--- src/rtl/divider_control.sv ---
// Sequencer for an 8-bit restoring divider built from bit slices.
// Walks LOAD, CHECK, eight ITER cycles, then DONE or ERR.
module divider_control (
    input  logic       Clock,
    input  logic       nReset,
    input  logic       Start,
    input  logic       nBorrow,
    input  logic       nZ,
    input  logic       Test,
    output logic       Load,
    output logic       LoadAcc,
    output logic       LoadResult,
    output logic       ShiftDivisor,
    output logic       QuotientBit,
    output logic       Busy,
    output logic       Done,
    output logic       DivByZero,
    output logic [3:0] Step
);

    typedef enum logic [2:0] {
        IDLE  = 3'd0,
        LOAD  = 3'd1,
        CHECK = 3'd2,
        ITER  = 3'd3,
        DONE  = 3'd4,
        ERR   = 3'd5
    } state_t;

    state_t     state;
    state_t     nextState;
    logic [3:0] stepReg;
    logic       divByZeroReg;

    always_comb begin
        nextState = state;
        unique case (state)
            IDLE:  if (Start) nextState = LOAD;
            LOAD:  nextState = CHECK;
            CHECK: nextState = nZ ? ITER : ERR;
            ITER:  if (stepReg == 4'd7) nextState = DONE;
            DONE:  nextState = IDLE;
            ERR:   nextState = IDLE;
            default: nextState = IDLE;
        endcase
    end

    // Test freezes state and counters; reset still wins over it.
    always_ff @(posedge Clock) begin
        if (!nReset) begin
            state        <= IDLE;
            stepReg      <= 4'd0;
            divByZeroReg <= 1'b0;
        end else if (!Test) begin
            state <= nextState;
            if (nextState == LOAD) begin
                stepReg      <= 4'd0;
                divByZeroReg <= 1'b0;
            end else if (state == ITER) begin
                stepReg <= stepReg + 4'd1;
            end
            if (nextState == ERR) divByZeroReg <= 1'b1;
        end
    end

    always_comb begin
        Load         = 1'b0;
        LoadAcc      = 1'b0;
        LoadResult   = 1'b0;
        ShiftDivisor = 1'b0;
        QuotientBit  = 1'b0;
        Busy         = (state != IDLE);
        Done         = (state == DONE) || (state == ERR);
        DivByZero    = divByZeroReg;
        Step         = stepReg;
        if (!Test) begin
            unique case (state)
                LOAD: begin
                    Load    = 1'b1;
                    LoadAcc = 1'b1;
                end
                // Restoring step: ACC only takes the difference on no-borrow.
                ITER: begin
                    LoadResult   = 1'b1;
                    ShiftDivisor = 1'b1;
                    QuotientBit  = nBorrow;
                    LoadAcc      = nBorrow;
                end
                default: ;
            endcase
        end
    end

endmodule

--- config.mk ---
export PLATFORM = asap7
export DESIGN_NAME = divider_control
export DESIGN_NICKNAME = d
export VERILOG_FILES = /design/src/rtl/divider_control.sv
export SDC_FILE = /design/constraint.sdc
export NUM_CORES = 1
export LEC_CHECK = 0
export BUFFER_PORTS_ARGS = -buffer_cell BUFx2_ASAP7_75t_R
export CORE_AREA = 2 2 6.1 6.3
export CORNER = WC
export CTS_BUF_LIST = BUFx8_ASAP7_75t_R
export CTS_CLUSTER_SIZE = 30
export DETAILED_ROUTE_END_ITERATION = 10
export DIE_AREA = 0 0 8.1 8.3
export PLACE_DENSITY = 0.72
export SLEW_MARGIN = 20
export SYNTH_ARGS = -nofsm -noshare
export SYNTH_HDL_FRONTEND = slang
export SYNTH_SLANG_ARGS = --single-unit
--- constraint.sdc ---
# times in ps, capacitances in fF
create_clock -name Clock -period 540 [get_ports Clock]
set_clock_uncertainty 5 [all_clocks]
set_input_delay 54 -clock Clock [delete_from_list [all_inputs] [get_ports Clock]]
set_output_delay 54 -clock Clock [all_outputs]
set_load 0.5 [all_outputs]
--- asap7_excerpts/config.mk ---
# Some lines of asap7/config.mk
# The design's config.mk overrides what is set with ?=.
export DONT_USE_CELLS          = *x1p*_ASAP7* *xp*_ASAP7*
export DONT_USE_CELLS          += SDF* ICG*
export PLACE_DENSITY ?= 0.60
export MIN_ROUTING_LAYER       ?= M2
export MIN_CLK_ROUTING_LAYER   ?= M4
export MAX_ROUTING_LAYER       ?= M7
--- asap7_excerpts/tech.lef ---
# Some lines of asap7/lef/asap7_tech_1x_201209.lef
LAYER M1
  TYPE ROUTING ;
  DIRECTION VERTICAL ;
  PITCH 0.036 ;
  WIDTH 0.018 ;
END M1
LAYER M2
  TYPE ROUTING ;
  DIRECTION HORIZONTAL ;
  WIDTH 0.018 ;
  PITCH 0.045 0.036 ;
END M2
LAYER M3
  TYPE ROUTING ;
  DIRECTION VERTICAL ;
  PITCH 0.036 ;
  WIDTH 0.018 ;
END M3
LAYER M4
  TYPE ROUTING ;
  DIRECTION HORIZONTAL ;
  PITCH 0.048 ;
  WIDTH 0.024 ;
END M4
LAYER M5
  TYPE ROUTING ;
  DIRECTION VERTICAL ;
  PITCH 0.048 ;
  WIDTH 0.024 ;
END M5
LAYER M6
  TYPE ROUTING ;
  DIRECTION HORIZONTAL ;
  PITCH 0.064 ;
  WIDTH 0.032 ;
END M6
LAYER M7
  TYPE ROUTING ;
  DIRECTION VERTICAL ;
  PITCH 0.064 ;
  WIDTH 0.032 ;
  TYPE ROUTING ;
  DIRECTION VERTICAL ;
END M7
# Some lines of asap7/lef/asap7sc7p5t_28_R_1x_220121a.lef
SITE asap7sc7p5t
  CLASS CORE ;
  SIZE 0.054 BY 0.270 ;
END asap7sc7p5t
--- asap7_excerpts/setRC.tcl ---
# Some lines of asap7/setRC.tcl
# Resistance in kohm and capacitance in fF, per um of wire. Final timing uses extracted values instead.
set_layer_rc -layer M2 -resistance 4.62311E-02 -capacitance 1.84542E-01
set_layer_rc -layer M3 -resistance 3.63251E-02 -capacitance 1.53955E-01
set_layer_rc -layer M4 -resistance 2.03083E-02 -capacitance 1.89434E-01
set_layer_rc -layer M5 -resistance 1.93005E-02 -capacitance 1.71593E-01
set_layer_rc -layer M6 -resistance 1.18619E-02 -capacitance 1.76146E-01
set_layer_rc -layer M7 -resistance 1.25311E-02 -capacitance 1.47030E-01
set_wire_rc -signal -resistance 3.23151E-02 -capacitance 1.73323E-01
set_wire_rc -clock -resistance 5.13971E-02 -capacitance 1.44549E-01
--- asap7_excerpts/cells.lib ---
/* Excerpt of the cell library that the flow read, with its values unchanged. Cells: for some kinds
   of gate, the type with the most total area after synthesis of run 1. Some cells of the worst
   setup path after synthesis of run 1 are included. Delay tables are given for some arcs of that
   path, cut to the rows and columns near its slews and loads. Of an arc's conditions, only those
   that set its delay on the path are kept. Further tables are examples, with their first few index
   points only. All files have the units and conditions of the first. Other cells, attributes and
   tables are omitted. */
/* asap7/lib/NLDM/asap7sc7p5t_AO_RVT_SS_nldm_211120.lib.gz */
library (asap7sc7p5t_AO_RVT_SS_nldm_211120) {
  delay_model : table_lookup;
  capacitive_load_unit (1,ff);
  leakage_power_unit : "1pW";
  time_unit : "1ps";
  voltage_unit : "1V";
  nom_temperature : 100;
  nom_voltage : 0.63;
  operating_conditions (PVT_0P63V_100C) {
    process : 1;
    temperature : 100;
    voltage : 0.63;
  }
  lu_table_template (delay_template_7x7_x1) {
    variable_1 : input_net_transition;
    variable_2 : total_output_net_capacitance;
  }
  cell (AO21x1_ASAP7_75t_R) {
    area : 0.08748;
    leakage_power () {
      value : 1595.57;
    }
    pin (Y) {
      direction : output;
      function : "(A1 * A2) + (B)";
      timing () {
        related_pin : "B";
        timing_sense : positive_unate;
        timing_type : combinational;
        when : "(!A1 * A2)";
        cell_rise (delay_template_7x7_x1) {
          index_1 ("10, 20");
          index_2 ("0.72, 1.44");
          values ( \
            "21.4816, 26.4092", \
            "25.0036, 29.9268" \
          );
        }
      }
    }
    pin (A1) {
      direction : input;
      capacitance : 0.514506;
    }
    pin (A2) {
      direction : input;
      capacitance : 0.528252;
    }
    pin (B) {
      direction : input;
      capacitance : 0.529141;
    }
  }
}
/* asap7/lib/NLDM/asap7sc7p5t_INVBUF_RVT_SS_nldm_220122.lib.gz */
library (asap7sc7p5t_INVBUF_RVT_SS_nldm_211120) {
  lu_table_template (delay_template_7x7_x1) {
    variable_1 : input_net_transition;
    variable_2 : total_output_net_capacitance;
  }
  cell (BUFx3_ASAP7_75t_R) {
    area : 0.08748;
    pin (Y) {
      direction : output;
      function : "A";
      timing () {
        related_pin : "A";
        timing_sense : positive_unate;
        timing_type : combinational;
        cell_rise (delay_template_7x7_x1) {
          index_1 ("10, 20");
          index_2 ("1.44, 2.88, 5.76");
          values ( \
            "23.3848, 27.1437, 33.8478", \
            "27.1431, 30.8771, 37.5719" \
          );
        }
      }
    }
    pin (A) {
      direction : input;
      capacitance : 0.587707;
    }
  }
  cell (INVx1_ASAP7_75t_R) {
    area : 0.04374;
    leakage_power () {
      value : 707.158;
    }
    pin (Y) {
      direction : output;
      function : "!A";
      timing () {
        related_pin : "A";
        timing_sense : negative_unate;
        timing_type : combinational;
        cell_rise (delay_template_7x7_x1) {
          index_1 ("20, 40, 80, 160");
          index_2 ("1.44, 2.88");
          values ( \
            "20.0288, 29.3156", \
            "26.8262, 36.9058", \
            "36.0015, 49.924", \
            "47.861, 67.3146" \
          );
        }
      }
    }
    pin (A) {
      direction : input;
      capacitance : 0.578766;
    }
  }
}
/* asap7/lib/NLDM/asap7sc7p5t_OA_RVT_SS_nldm_211120.lib.gz */
library (asap7sc7p5t_OA_RVT_SS_nldm_211120) {
  lu_table_template (delay_template_7x7_x1) {
    variable_1 : input_net_transition;
    variable_2 : total_output_net_capacitance;
  }
  cell (OA211x2_ASAP7_75t_R) {
    area : 0.11664;
    pin (Y) {
      direction : output;
      function : "(A1 * B * C) + (A2 * B * C)";
      timing () {
        related_pin : "A2";
        timing_sense : positive_unate;
        timing_type : combinational;
        cell_rise (delay_template_7x7_x1) {
          index_1 ("10, 20, 40");
          index_2 ("1.44, 2.88, 5.76");
          values ( \
            "38.6386, 45.1171, 56.013", \
            "41.541, 48.0157, 58.9054", \
            "47.8231, 54.2805, 65.1626" \
          );
        }
      }
    }
    pin (A1) {
      direction : input;
      capacitance : 0.452518;
    }
    pin (A2) {
      direction : input;
      capacitance : 0.481403;
    }
    pin (B) {
      direction : input;
      capacitance : 0.364942;
    }
    pin (C) {
      direction : input;
      capacitance : 0.375156;
    }
  }
  cell (OA21x2_ASAP7_75t_R) {
    area : 0.10206;
    leakage_power () {
      value : 2495.68;
    }
    pin (Y) {
      direction : output;
      function : "(A1 * B) + (A2 * B)";
    }
    pin (A1) {
      direction : input;
      capacitance : 0.513005;
    }
    pin (A2) {
      direction : input;
      capacitance : 0.542924;
    }
    pin (B) {
      direction : input;
      capacitance : 0.531608;
    }
  }
}
/* asap7/lib/NLDM/asap7sc7p5t_SEQ_RVT_SS_nldm_220123.lib */
library (asap7sc7p5t_SEQ_RVT_SS_nldm_220123) {
  lu_table_template (delay_template_7x7) {
    variable_1 : input_net_transition;
    variable_2 : total_output_net_capacitance;
  }
  power_lut_template (passive_power_template_7x1) {
    variable_1 : input_transition_time;
  }
  cell (DFFHQNx1_ASAP7_75t_R) {
    area : 0.2916;
    leakage_power () {
      value : 3148.24;
    }
    pin (QN) {
      direction : output;
      function : "IQN";
      timing () {
        related_pin : "CLK";
        timing_sense : non_unate;
        timing_type : rising_edge;
        cell_fall (delay_template_7x7) {
          index_1 ("5, 10");
          index_2 ("1.44, 2.88, 5.76, 11.52");
          values ( \
            "77.2515, 90.3294, 109.369, 140.568", \
            "79.0601, 92.1511, 111.196, 142.39" \
          );
        }
      }
    }
    pin (CLK) {
      direction : input;
      capacitance : 0.446638;
      internal_power () {
        when : "(!D * !QN)";
        fall_power (passive_power_template_7x1) {
          index_1 ("5, 10, 20");
          values ( \
            "0.451302, 0.449199, 0.445102" \
          );
        }
      }
    }
    pin (D) {
      direction : input;
      capacitance : 0.524726;
    }
    ff (IQN,IQNN) {
      clocked_on : "CLK";
      next_state : "!D";
    }
  }
}
/* asap7/lib/NLDM/asap7sc7p5t_SIMPLE_RVT_SS_nldm_211120.lib.gz */
library (asap7sc7p5t_SIMPLE_RVT_SS_nldm_211120) {
  cell (AND2x2_ASAP7_75t_R) {
    area : 0.08748;
    leakage_power () {
      value : 2258.46;
    }
    pin (Y) {
      direction : output;
      function : "(A * B)";
    }
    pin (A) {
      direction : input;
      capacitance : 0.447496;
    }
    pin (B) {
      direction : input;
      capacitance : 0.490388;
    }
  }
}
Cells and area after synthesis of run 1, for the excerpt's cell types

Instances and area:

| cell                          | number | area of all instances (um2) |
|---|---|---|
| DFFHQNx1                      | 8      | 2.333 |
| AND2x2                        | 7      | 0.612 |
| INVx1                         | 10     | 0.437 |
| OA21x2                        | 4      | 0.408 |
| AO21x1                        | 4      | 0.350 |
| OA211x2                       | 1      | 0.117 |
| BUFx3                         | 1      | 0.087 |
| types not in the excerpt (14) | 25     | 2.420 |
| all cells                     | 60     | 6.765 |

Slew, load and delay along the worst setup path after synthesis of run 1

Ideal clock, no wire load.

Path type: register to register
Launch clock arrival: 0.0 ps

Arcs:

| cell     | pins    | edges      | input transition (ps) | load capacitance (fF) | arc delay (ps) |
|---|---|---|---|---|---|
| DFFHQNx1 | CLK->QN | rise->fall | 0.0                   | 4.12                  | 96.7 |
| INVx1    | A->Y    | fall->rise | 66.5                  | 2.48                  | 42.1 |
| OA21x2   | A1->Y   | rise->rise | 51.7                  | 0.53                  | 41.1 |
| AO21x1   | B->Y    | rise->rise | 14.5                  | 0.86                  | 24.1 |
| AND5x1   | E->Y    | rise->rise | 20.2                  | 0.48                  | 60.3 |
| OA211x2  | A2->Y   | rise->rise | 22.6                  | 0.59                  | 38.5 |
| BUFx3    | A->Y    | rise->rise | 16.8                  | 0.52                  | 23.6 |

Arrival time: 326.3 ps
Required time: 507.7 ps
Setup slack: 181.4 ps

==> summary.md, run 1 <==
| Metric | Value |
|---|---|
| Syn nets | `66` |
| Share of flip-flops with an asynchronous set or reset | `0` |
| Relative slew slack | `0.724` |
| #FFs+latches synth | `8` |
| Ys flop type | `DFFHQNx1` |
| VDD IR max | `0.00143 V` |
| Post-DRT Antenna Nets | `0` |
| DRT Wirelength | `146 um` |
| Clk root buf | `BUFx8` |
| YS warnings | `1` |
| # setup viols final | `0` |
| HP Class | `in -> reg` |
| Drt pass-1 iters | `2` |
| DRC violations left | `0` |
| Via count of the first global-routing pass | `544` |
| Max-Cap Viols | `0` |
| Synth-to-layout area growth | `36.6%` |
| Final Instance Area | `9.24 sq um` |
| CP cell instances | `INVx2, OR4x1, INVx2, AO21x1, BUFx2` |
| Share of cells above drive strength 1 | `0.449` |
| Filler Cell Count | `100` |
| Commonest non-fill, non-tap cell in the layout | `BUFx2` |
| Tmin final | `404 ps` |
| Placed insts | `105` |
| Worst path max stage delay | `92 ps` |
| Crit path max fanout | `6` |
| Critical path class | `reg -> out` |
| Worst path top cell family by delay | `flip-flops` |
| Total power | `0.0000391 W` |
| WP buf/inv | `3` |
| Wl on M2 | `51 um` |
| Largest net degree at the start of global routing | `9` |
| Via density | `5.24` |
| Most frequent cells in the layout | `17 x BUFx2, 10 x INVx1, 8 x DFFHQNx1, 7 x AND2x2, 5 x AND3x1` |
| Die span in y | `8.30 um` |
| Status | `finished clean` |
| Total grt overflow | `0` |
| DP Area | `8.72 sq um` |
| Vias | `566` |
| Clk buf depth | `2` |
| Fin crit share | `0.749` |
| Pwr Density | `4230 nW/um^2` |
| Synth unique cells | `21` |
| FP Rows | `15` |
| Worst Path Arrival | `345 ps` |
| First-pass GRT wire length | `249 um` |
| Syn Area/Cell | `0.113 sq um` |
| CTS sink count | `8` |
| Hold Violations, Final | `0` |
| Setup TNS Final | `0 ps` |
| Critical path's slowest cell | `DFFHQNx1` |
| Peak Freq | `2.47 GHz` |
| Routed wl M4 | `12 um` |
| Mapped cell area | `6.77 sq um` |
| HPWL after DPL | `127 um` |
| Initial Util | `0.418` |
| NumNets Final | `86` |
| RSZ-0062 raised after global routing | `no` |
| I/O pin count | `18` |
| WHS | `34.0 ps` |
| Die Area | `67.2 sq um` |
| Crit. End Element | `output port` |
| Starting DRT DRC Count | `8` |
| Cells after synthesis | `60` |
| Post_cts resized | `0` |
| Slew Limit Fails | `0` |
| Num CTS Buffers | `3` |
| Htree depth | `1` |
| IO Port Bufs | `17` |
| RePlAce Congestion | `0.509` |
| Core area | `16.2 sq um` |
| # hold bufs at CTS | `0` |
| Post-Layout Cell Count | `108` |
| Die W | `8.10 um` |
| WL M3 | `72 um` |
| Critical Path RT | `481 ps` |
| Number of post-CTS setup repair buffers | `0` |
| Worst Setup Start Kind | `register` |
| CTS tree | `done` |
| Worst Max-Slew Pin Slew | `88.4 ps` |
| Seq/Total Area, Yosys | `0.345` |
| GRT Resource Usage Total | `0.0291` |
| Top cell by count, worst path | `INVx2` |
| Skew-Pair Late Insertion Delay | `58 ps` |
| Leakage power | `128 nW` |
| WL/cell | `1.35 um` |
| Antenna cells | `0` |
| Clock input transition at the sequential cells of the worst setup and hold paths | `15 ps` |
[cells by family after synthesis]
logic type,count (synthesis),synth area share
and+or+nand+nor,24,0.330
buffers and inverters,15,0.116
AOI/OAI and AO/OA,13,0.209
DFF,8,0.345
[cells in the mapped netlist (2+ instances only)]
library cell   n  share of area
AND2x2         7          0.091
OR3x1          2          0.026
DFFHQNx1       8           0.34
OA21x2         4          0.060
INVx2          2          0.017
OR4x1          3          0.045
NAND2x1        2          0.026
OAI21x1        2          0.034
AO21x1         4          0.052
INVx1         10          0.065
AND3x1         5          0.065
AND4x1         2          0.030
[flip-flops by register name, indices dropped and copies added, names as in the netlist]
signal	flops
Step	4
state	3
DivByZero	1
[where the power goes]
part / total [W] / switching [W] / internal (W)
Sequential: 0.0000150 / 0.000000448 / 0.0000145
Combinational: 0.00000468 / 0.00000210 / 0.00000249
Clock: 0.0000195 / 0.00000478 / 0.0000147
Total: 0.0000391 / 0.00000733 / 0.0000316
[area by class of cell]
class,count,area [sq um],area share
flip-flops and latches,8,2.33,0.252
well taps,30,0.875,0.0946
clock buffers,3,0.525,0.0568
inverters,13,0.627,0.0678
multi-input cells,37,3.65,0.394
repair buffers,17,1.24,0.134
[metrics by stage]
stage           util  setup slack (ps)
2_1_floorplan      -               181
3_3_place_gp   0.539               182
3_5_place_dp   0.539               184
4_1_cts        0.571               134
5_1_grt        0.571               125
6_report       0.571               136
[final timing paths]
check	startpoint	end	slack, ps	depth (start not counted)
min reg2reg	Step[2]	Step[2]	105	2
min	nReset	Step[2]	34	2
max reg2reg	state[0]	Step[0]	179	5
max	state[2]	LoadAcc	136	5
[per-layer routing]
| layer | GRT usage | part of all wire |
|---|---|---|
| M7 | 0 | 0 |
| M2 | 0.0561 | 0.35 |
| M4 | 0.0108 | 0.082 |
| M5 | 0.0199 | 0.068 |
| M3 | 0.0562 | 0.49 |
| M6 | 0 | 0 |
Note: power is estimated with default switching activity, not from simulation.
==> run 2, diff against run 1 <==
--- a/config.mk
+++ b/config.mk
@@ -12,7 +12,7 @@
 export CTS_CLUSTER_SIZE = 30
 export DETAILED_ROUTE_END_ITERATION = 10
 export DIE_AREA = 0 0 8.1 8.3
-export PLACE_DENSITY = 0.72
+export PLACE_DENSITY = 0.75
 export SLEW_MARGIN = 20
 export SYNTH_ARGS = -nofsm -noshare
 export SYNTH_HDL_FRONTEND = slang
==> constraint.sdc (replaced) <==
# times in ps, capacitances in fF
create_clock -name Clock -period 330 [get_ports Clock]
set_clock_uncertainty 5 [all_clocks]
set_input_delay 33 -clock Clock [delete_from_list [all_inputs] [get_ports Clock]]
set_output_delay 33 -clock Clock [all_outputs]
set_load 0.5 [all_outputs]
==> summary.md, run 2 (same netlist as run 1, synthesis figures left out) <==
| Metric | Value |
|---|---|
| Slew Limit Fails | `0` |
| Max-Cap Viols | `0` |
| Clk root buf | `BUFx8` |
| Worst reg-to-reg path cell count | `6` |
| I/O pin count | `18` |
| NumNets Final | `102` |
| Worst Max-Slew Pin Slew | `47.4 ps` |
| Max reg flops | `4` |
| Starting DRT DRC Count | `9` |
| Skew-Pair Late Insertion Delay | `59 ps` |
| Drt pass-1 iters | `2` |
| Most frequent cells in the layout | `26 x BUFx2, 9 x INVx1, 8 x DFFHQNx1, 7 x BUFx3, 6 x AND2x2` |
| Setup TNS Final | `-30.1 ps` |
| WHS Path Cells | `2` |
| Hold Path Sink | `Step[1]` |
| Clk buf depth | `2` |
| Critical path class | `reg -> reg` |
| WL/cell | `1.37 um` |
| Critical path's slowest cell | `DFFHQNx1` |
| Core area | `16.2 sq um` |
| Die span in y | `8.30 um` |
| Post-DRT Antenna Nets | `0` |
| Pwr Density | `6240 nW/um^2` |
| Peak Freq | `2.95 GHz` |
| Min-delay src | `nReset` |
| IO Port Bufs | `17` |
| Layout Utilization | `0.654` |
| GRT Resource Usage Total | `0.0330` |
| First-pass GRT wire length | `279 um` |
| Share of cells above drive strength 1 | `0.553` |
| Status | `finished with violations` |
| VDD IR max | `0.00216 V` |
| Final worst slack | `-9.00 ps` |
| Via count of the first global-routing pass | `624` |
| Die Area | `67.2 sq um` |
| DRC violations left | `0` |
| Worst r2r dst | `Step[3]` |
| Critical Path RT | `379 ps` |
| Num CTS Buffers | `3` |
| Synth-to-layout area growth | `56.5%` |
| Worst path max stage delay | `83 ps` |
| Fin crit share | `1.03` |
| Filler Cell Count | `102` |
| Crit path max fanout | `3` |
| CP cell instances | `INVx2, OR4x1, BUFx3, OR4x1, AND3x1, OA21x2` |
| CTS tree | `done` |
| Clock input transition at the sequential cells of the worst setup and hold paths | `15 ps` |
| Via density | `5.35` |
| Commonest non-fill, non-tap cell in the layout | `BUFx2` |
| Failing checks | `negative setup slack` |
| Worst Setup Start Kind | `register` |
| Top cell by count, worst path | `OR4x1` |
| Dpl ws | `2.43 ps` |
| CTS sink count | `8` |
| RSZ-0062 raised after global routing | `yes` |
| HPWL after DPL | `142 um` |
| FF-to-FF setup slack | `-9 ps` |
| Relative slew slack | `0.852` |
| Leakage power | `161 nW` |
| Tmin final | `339 ps` |
| Worst Path Arrival | `388 ps` |
| Vias | `663` |
| Antenna cells | `0` |
| Htree depth | `1` |
| Crit. End Element | `register` |
| RePlAce Congestion | `0.513` |
| Hold Violations, Final | `0` |
| FP Rows | `15` |
| HP Class | `in -> reg` |
| # hold bufs at CTS | `0` |
| Initial Util | `0.418` |
| Total grt overflow | `0` |
| R2r startpoint | `state[2]` |
| Largest net degree at the start of global routing | `9` |
| # setup viols final | `4` |
| DRT Wirelength | `170 um` |
| Die W | `8.10 um` |
==> run 2: metal layers <==
layer | global-route usage | wire length (um)
M7 | 0 | 0
M6 | 0 | 0
M5 | 0.0218 | 11
M4 | 0.0108 | 15
M3 | 0.0682 | 82
M2 | 0.0601 | 61
==> run 2: worst max path at each step <==
stage	startpoint	end	cells past startpoint
final	state[2]	Step[3]	6
after global routing	state[2]	Step[3]	6
after CTS	state[2]	Step[3]	6
after detailed placement	state[1]	Step[3]	4
after global placement	state[1]	Step[3]	4
after floorplan	state[1]	DivByZero	6
==> run 2: timing repair <==
action                                  in CTS  in global routing
pin swaps                                    5                  2
endpoints found under the setup margin       4                  4
hold endpoints to repair                     0                  0
gates resized for setup                      4                  0
setup buffers                                3                  2
==> run 2: report_power, final <==
group	leakage (nW)	switching, W	internal [W]
combinational	131	0.00000426	0.00000527
clock	9.90	0.00000831	0.0000240
sequential	20.5	0.000000346	0.0000237
total	161	0.0000129	0.0000530
==> run 2: layout make-up <==
| cell class | instances | area [sq um] | area share |
|---|---|---|---|
| multi-input combinational | 37 | 3.70 | 0.350 |
| timing repair buffer | 33 | 2.51 | 0.237 |
| sequential | 8 | 2.33 | 0.220 |
| tap | 30 | 0.875 | 0.0826 |
| inverter | 13 | 0.642 | 0.0606 |
| clock buffer | 3 | 0.525 | 0.0496 |
==> run 2: worst max-delay path: cells and delay by family (launching register included) <==
family          cells  cell delay [ps]
compound gates      1               35
simple gates        3              157
buf+inv             2               54
flops               1               83
==> run 2: per-stage QoR <==
stage / hold WS [ps] / cell area [sq um] / power [W] / cells
after detailed placement: 78.7 / 9.56 / 0.0000339 / 116
after global routing: 16.3 / 10.6 / 0.0000677 / 124
final: 16.0 / 10.6 / 0.0000661 / 124
after floorplan: 31.3 / 6.78 / 0.0000301 / 60
after global placement: 78.1 / 9.56 / 0.0000338 / 116
after CTS: 16.3 / 10.4 / 0.0000661 / 122
==> run 3, diff against run 2 <==
--- a/config.mk
+++ b/config.mk
@@ -12,8 +12,10 @@
 export CTS_CLUSTER_SIZE = 30
 export DETAILED_ROUTE_END_ITERATION = 10
 export DIE_AREA = 0 0 8.1 8.3
+export MAX_ROUTING_LAYER = M5
 export PLACE_DENSITY = 0.75
 export SLEW_MARGIN = 20
 export SYNTH_ARGS = -nofsm -noshare
 export SYNTH_HDL_FRONTEND = slang
 export SYNTH_SLANG_ARGS = --single-unit
+export TNS_END_PERCENT = 30
==> summary.md, run 3 (same netlist as run 1, synthesis figures left out) <==
| Metric | Value |
|---|---|
| Synth-to-layout area growth | `55.2%` |
| WHS | `13.5 ps` |
| WL M3 | `86 um` |
| Storage cell area | `2.33 sq um` |
| Via density | `5.23` |
| CTS tree | `done` |
| Htree depth | `1` |
| DRT Wirelength | `166 um` |
| Total power | `0.0000656 W` |
| Switching Share | `0.190` |
| Critical path class | `reg -> out` |
| Initial Util | `0.418` |
| Setup TNS Final | `-49.5 ps` |
| Worst Max-Slew Pin Slew | `50.4 ps` |
| Clock input transition at the sequential cells of the worst setup and hold paths | `15 ps` |
| Share of cells above drive strength 1 | `0.553` |
| Fin crit share | `1.05` |
| Num CTS Buffers | `3` |
| Core area | `16.2 sq um` |
| Sw Pwr | `0.0000124 W` |
| Die Area | `67.2 sq um` |
| DP Area | `9.68 sq um` |
| Max reg flops | `4` |
| Die span in y | `8.30 um` |
| Sequential cell fraction of total power | `0.366` |
| Die W | `8.10 um` |
| HP Class | `in -> reg` |
| HPWL after DPL | `138 um` |
| Final Instance Area | `10.5 sq um` |
| DRC violations left | `0` |
| # setup viols final | `4` |
| Clock network power share | `0.486` |
| Vias | `648` |
| Top cell by count, worst path | `INVx2` |
| Final worst slack | `-14.9 ps` |
| Worst Path Arrival | `307 ps` |
| Routed wl M4 | `14 um` |
| RSZ-0062 raised after global routing | `yes` |
| RePlAce Congestion | `0.572` |
| Status | `finished with violations` |
| Skew-Pair Late Insertion Delay | `58 ps` |
| Leakage power | `158 nW` |
| Critical path's slowest cell | `DFFHQNx1` |
| Failing checks | `negative setup slack` |
| Worst Setup Start Kind | `register` |
| Clk buf depth | `2` |
| FP Rows | `15` |
| Clk root buf | `BUFx8` |
| Critical Path RT | `292 ps` |
| First-pass GRT wire length | `276 um` |
| Tmin final | `345 ps` |
| NumNets Final | `102` |
| Multi-input gate area | `3.65 sq um` |
| VDD IR max | `0.00243 V` |
| Max-Cap Viols | `0` |
| Slew Limit Fails | `0` |
| Hold Violations, Final | `0` |
| Largest net degree at the start of global routing | `9` |
| CTS sink count | `8` |
| Worst path max stage delay | `83 ps` |
| Commonest non-fill, non-tap cell in the layout | `BUFx2` |
| Post-DRT Antenna Nets | `0` |
| Total grt overflow | `0` |
| Filler Cell Count | `104` |
| Pwr Density | `6250 nW/um^2` |
| Peak Freq | `2.90 GHz` |
| Relative slew slack | `0.842` |
| I/O pin count | `18` |
| Via count of the first global-routing pass | `656` |
| GRT Resource Usage Total | `0.0424` |
| Logic pwr share | `0.148` |
| Antenna cells | `0` |
| Starting DRT DRC Count | `4` |
| WL/cell | `1.34 um` |
| Most frequent cells in the layout | `28 x BUFx2, 9 x INVx1, 8 x DFFHQNx1, 7 x AND2x2` |
| IO Port Bufs | `17` |
| Wl on M2 | `57 um` |
| Drt pass-1 iters | `2` |
| Crit. End Element | `output port` |
| Crit path max fanout | `5` |
| Internal power | `0.0000530 W` |
| CP cell instances | `INVx2, OR4x1, INVx2, AND2x2, BUFx3` |
-- run 3: changes by cell type in the layout (fill, tap and decap cells not counted) --
cell    change
AND2x2      +1
AND2x4      -1
BUFx2       +2
BUFx3       -2
-- run 3: layout make-up --
cell class / count / share of cell area
Clock buffer: 3 / 0.0500
Multi-Input combinational cell: 37 / 0.347
Timing Repair Buffer: 33 / 0.236
Inverter: 13 / 0.0611
Tap cell: 30 / 0.0833
Sequential cell: 8 / 0.222
-- run 3: per-stage QoR --
| stage | util | setup slack [ps] | cells |
|---|---|---|---|
| after detailed placement | 0.598 | -5.44 | 118 |
| after CTS | 0.648 | -15.4 | 124 |
| after global routing | 0.649 | -25.0 | 124 |
| after floorplan | - | -15.8 | 60 |
| after global placement | 0.598 | -1.76 | 118 |
| final | 0.649 | -14.9 | 124 |
-- run 3: worst paths after layout --
kind                  start          end  slack, ps  cells after the start
setup reg to reg   state[2]      Step[2]        -10                      6
setup / recovery   state[2]  QuotientBit        -15                      5
hold reg to reg   DivByZero    DivByZero        111                      2
hold / removal       nReset      Step[1]         13                      2
-- run 3: critical path: cells and delay by family, from the launching register on --
family	cells	cell delay, ps
flops	1	83
buf+inv	3	67
simple gates	2	98
-- run 3: power groups by stage --
stage,registers (W),clock network (W),logic [W]
after global routing,0.0000241,0.0000330,0.0000102
after detailed placement,0.0000247,0,0.00000929
after global placement,0.0000247,0,0.00000925
after CTS,0.0000240,0.0000320,0.00000967
after floorplan,0.0000250,0,0.00000518
final,0.0000240,0.0000319,0.00000968
-- run 3: repair_timing --
item                                    in CTS  in global routing
setup buffers                                3                  0
gates resized for setup                      3                  1
hold buffers                                 0                  0
pin swaps                                    7                  2
endpoints found under the setup margin       5                  7
-- run 3: metal layers --
metal  vias to the layer above  track usage  share of wire
M4                          11       0.0132          0.084
M6                           0            -              0
M1                         272            -              -
M7                           -            -              0
M2                         335       0.0555           0.34
M5                           0       0.0212          0.048
M3                          30       0.0692           0.52
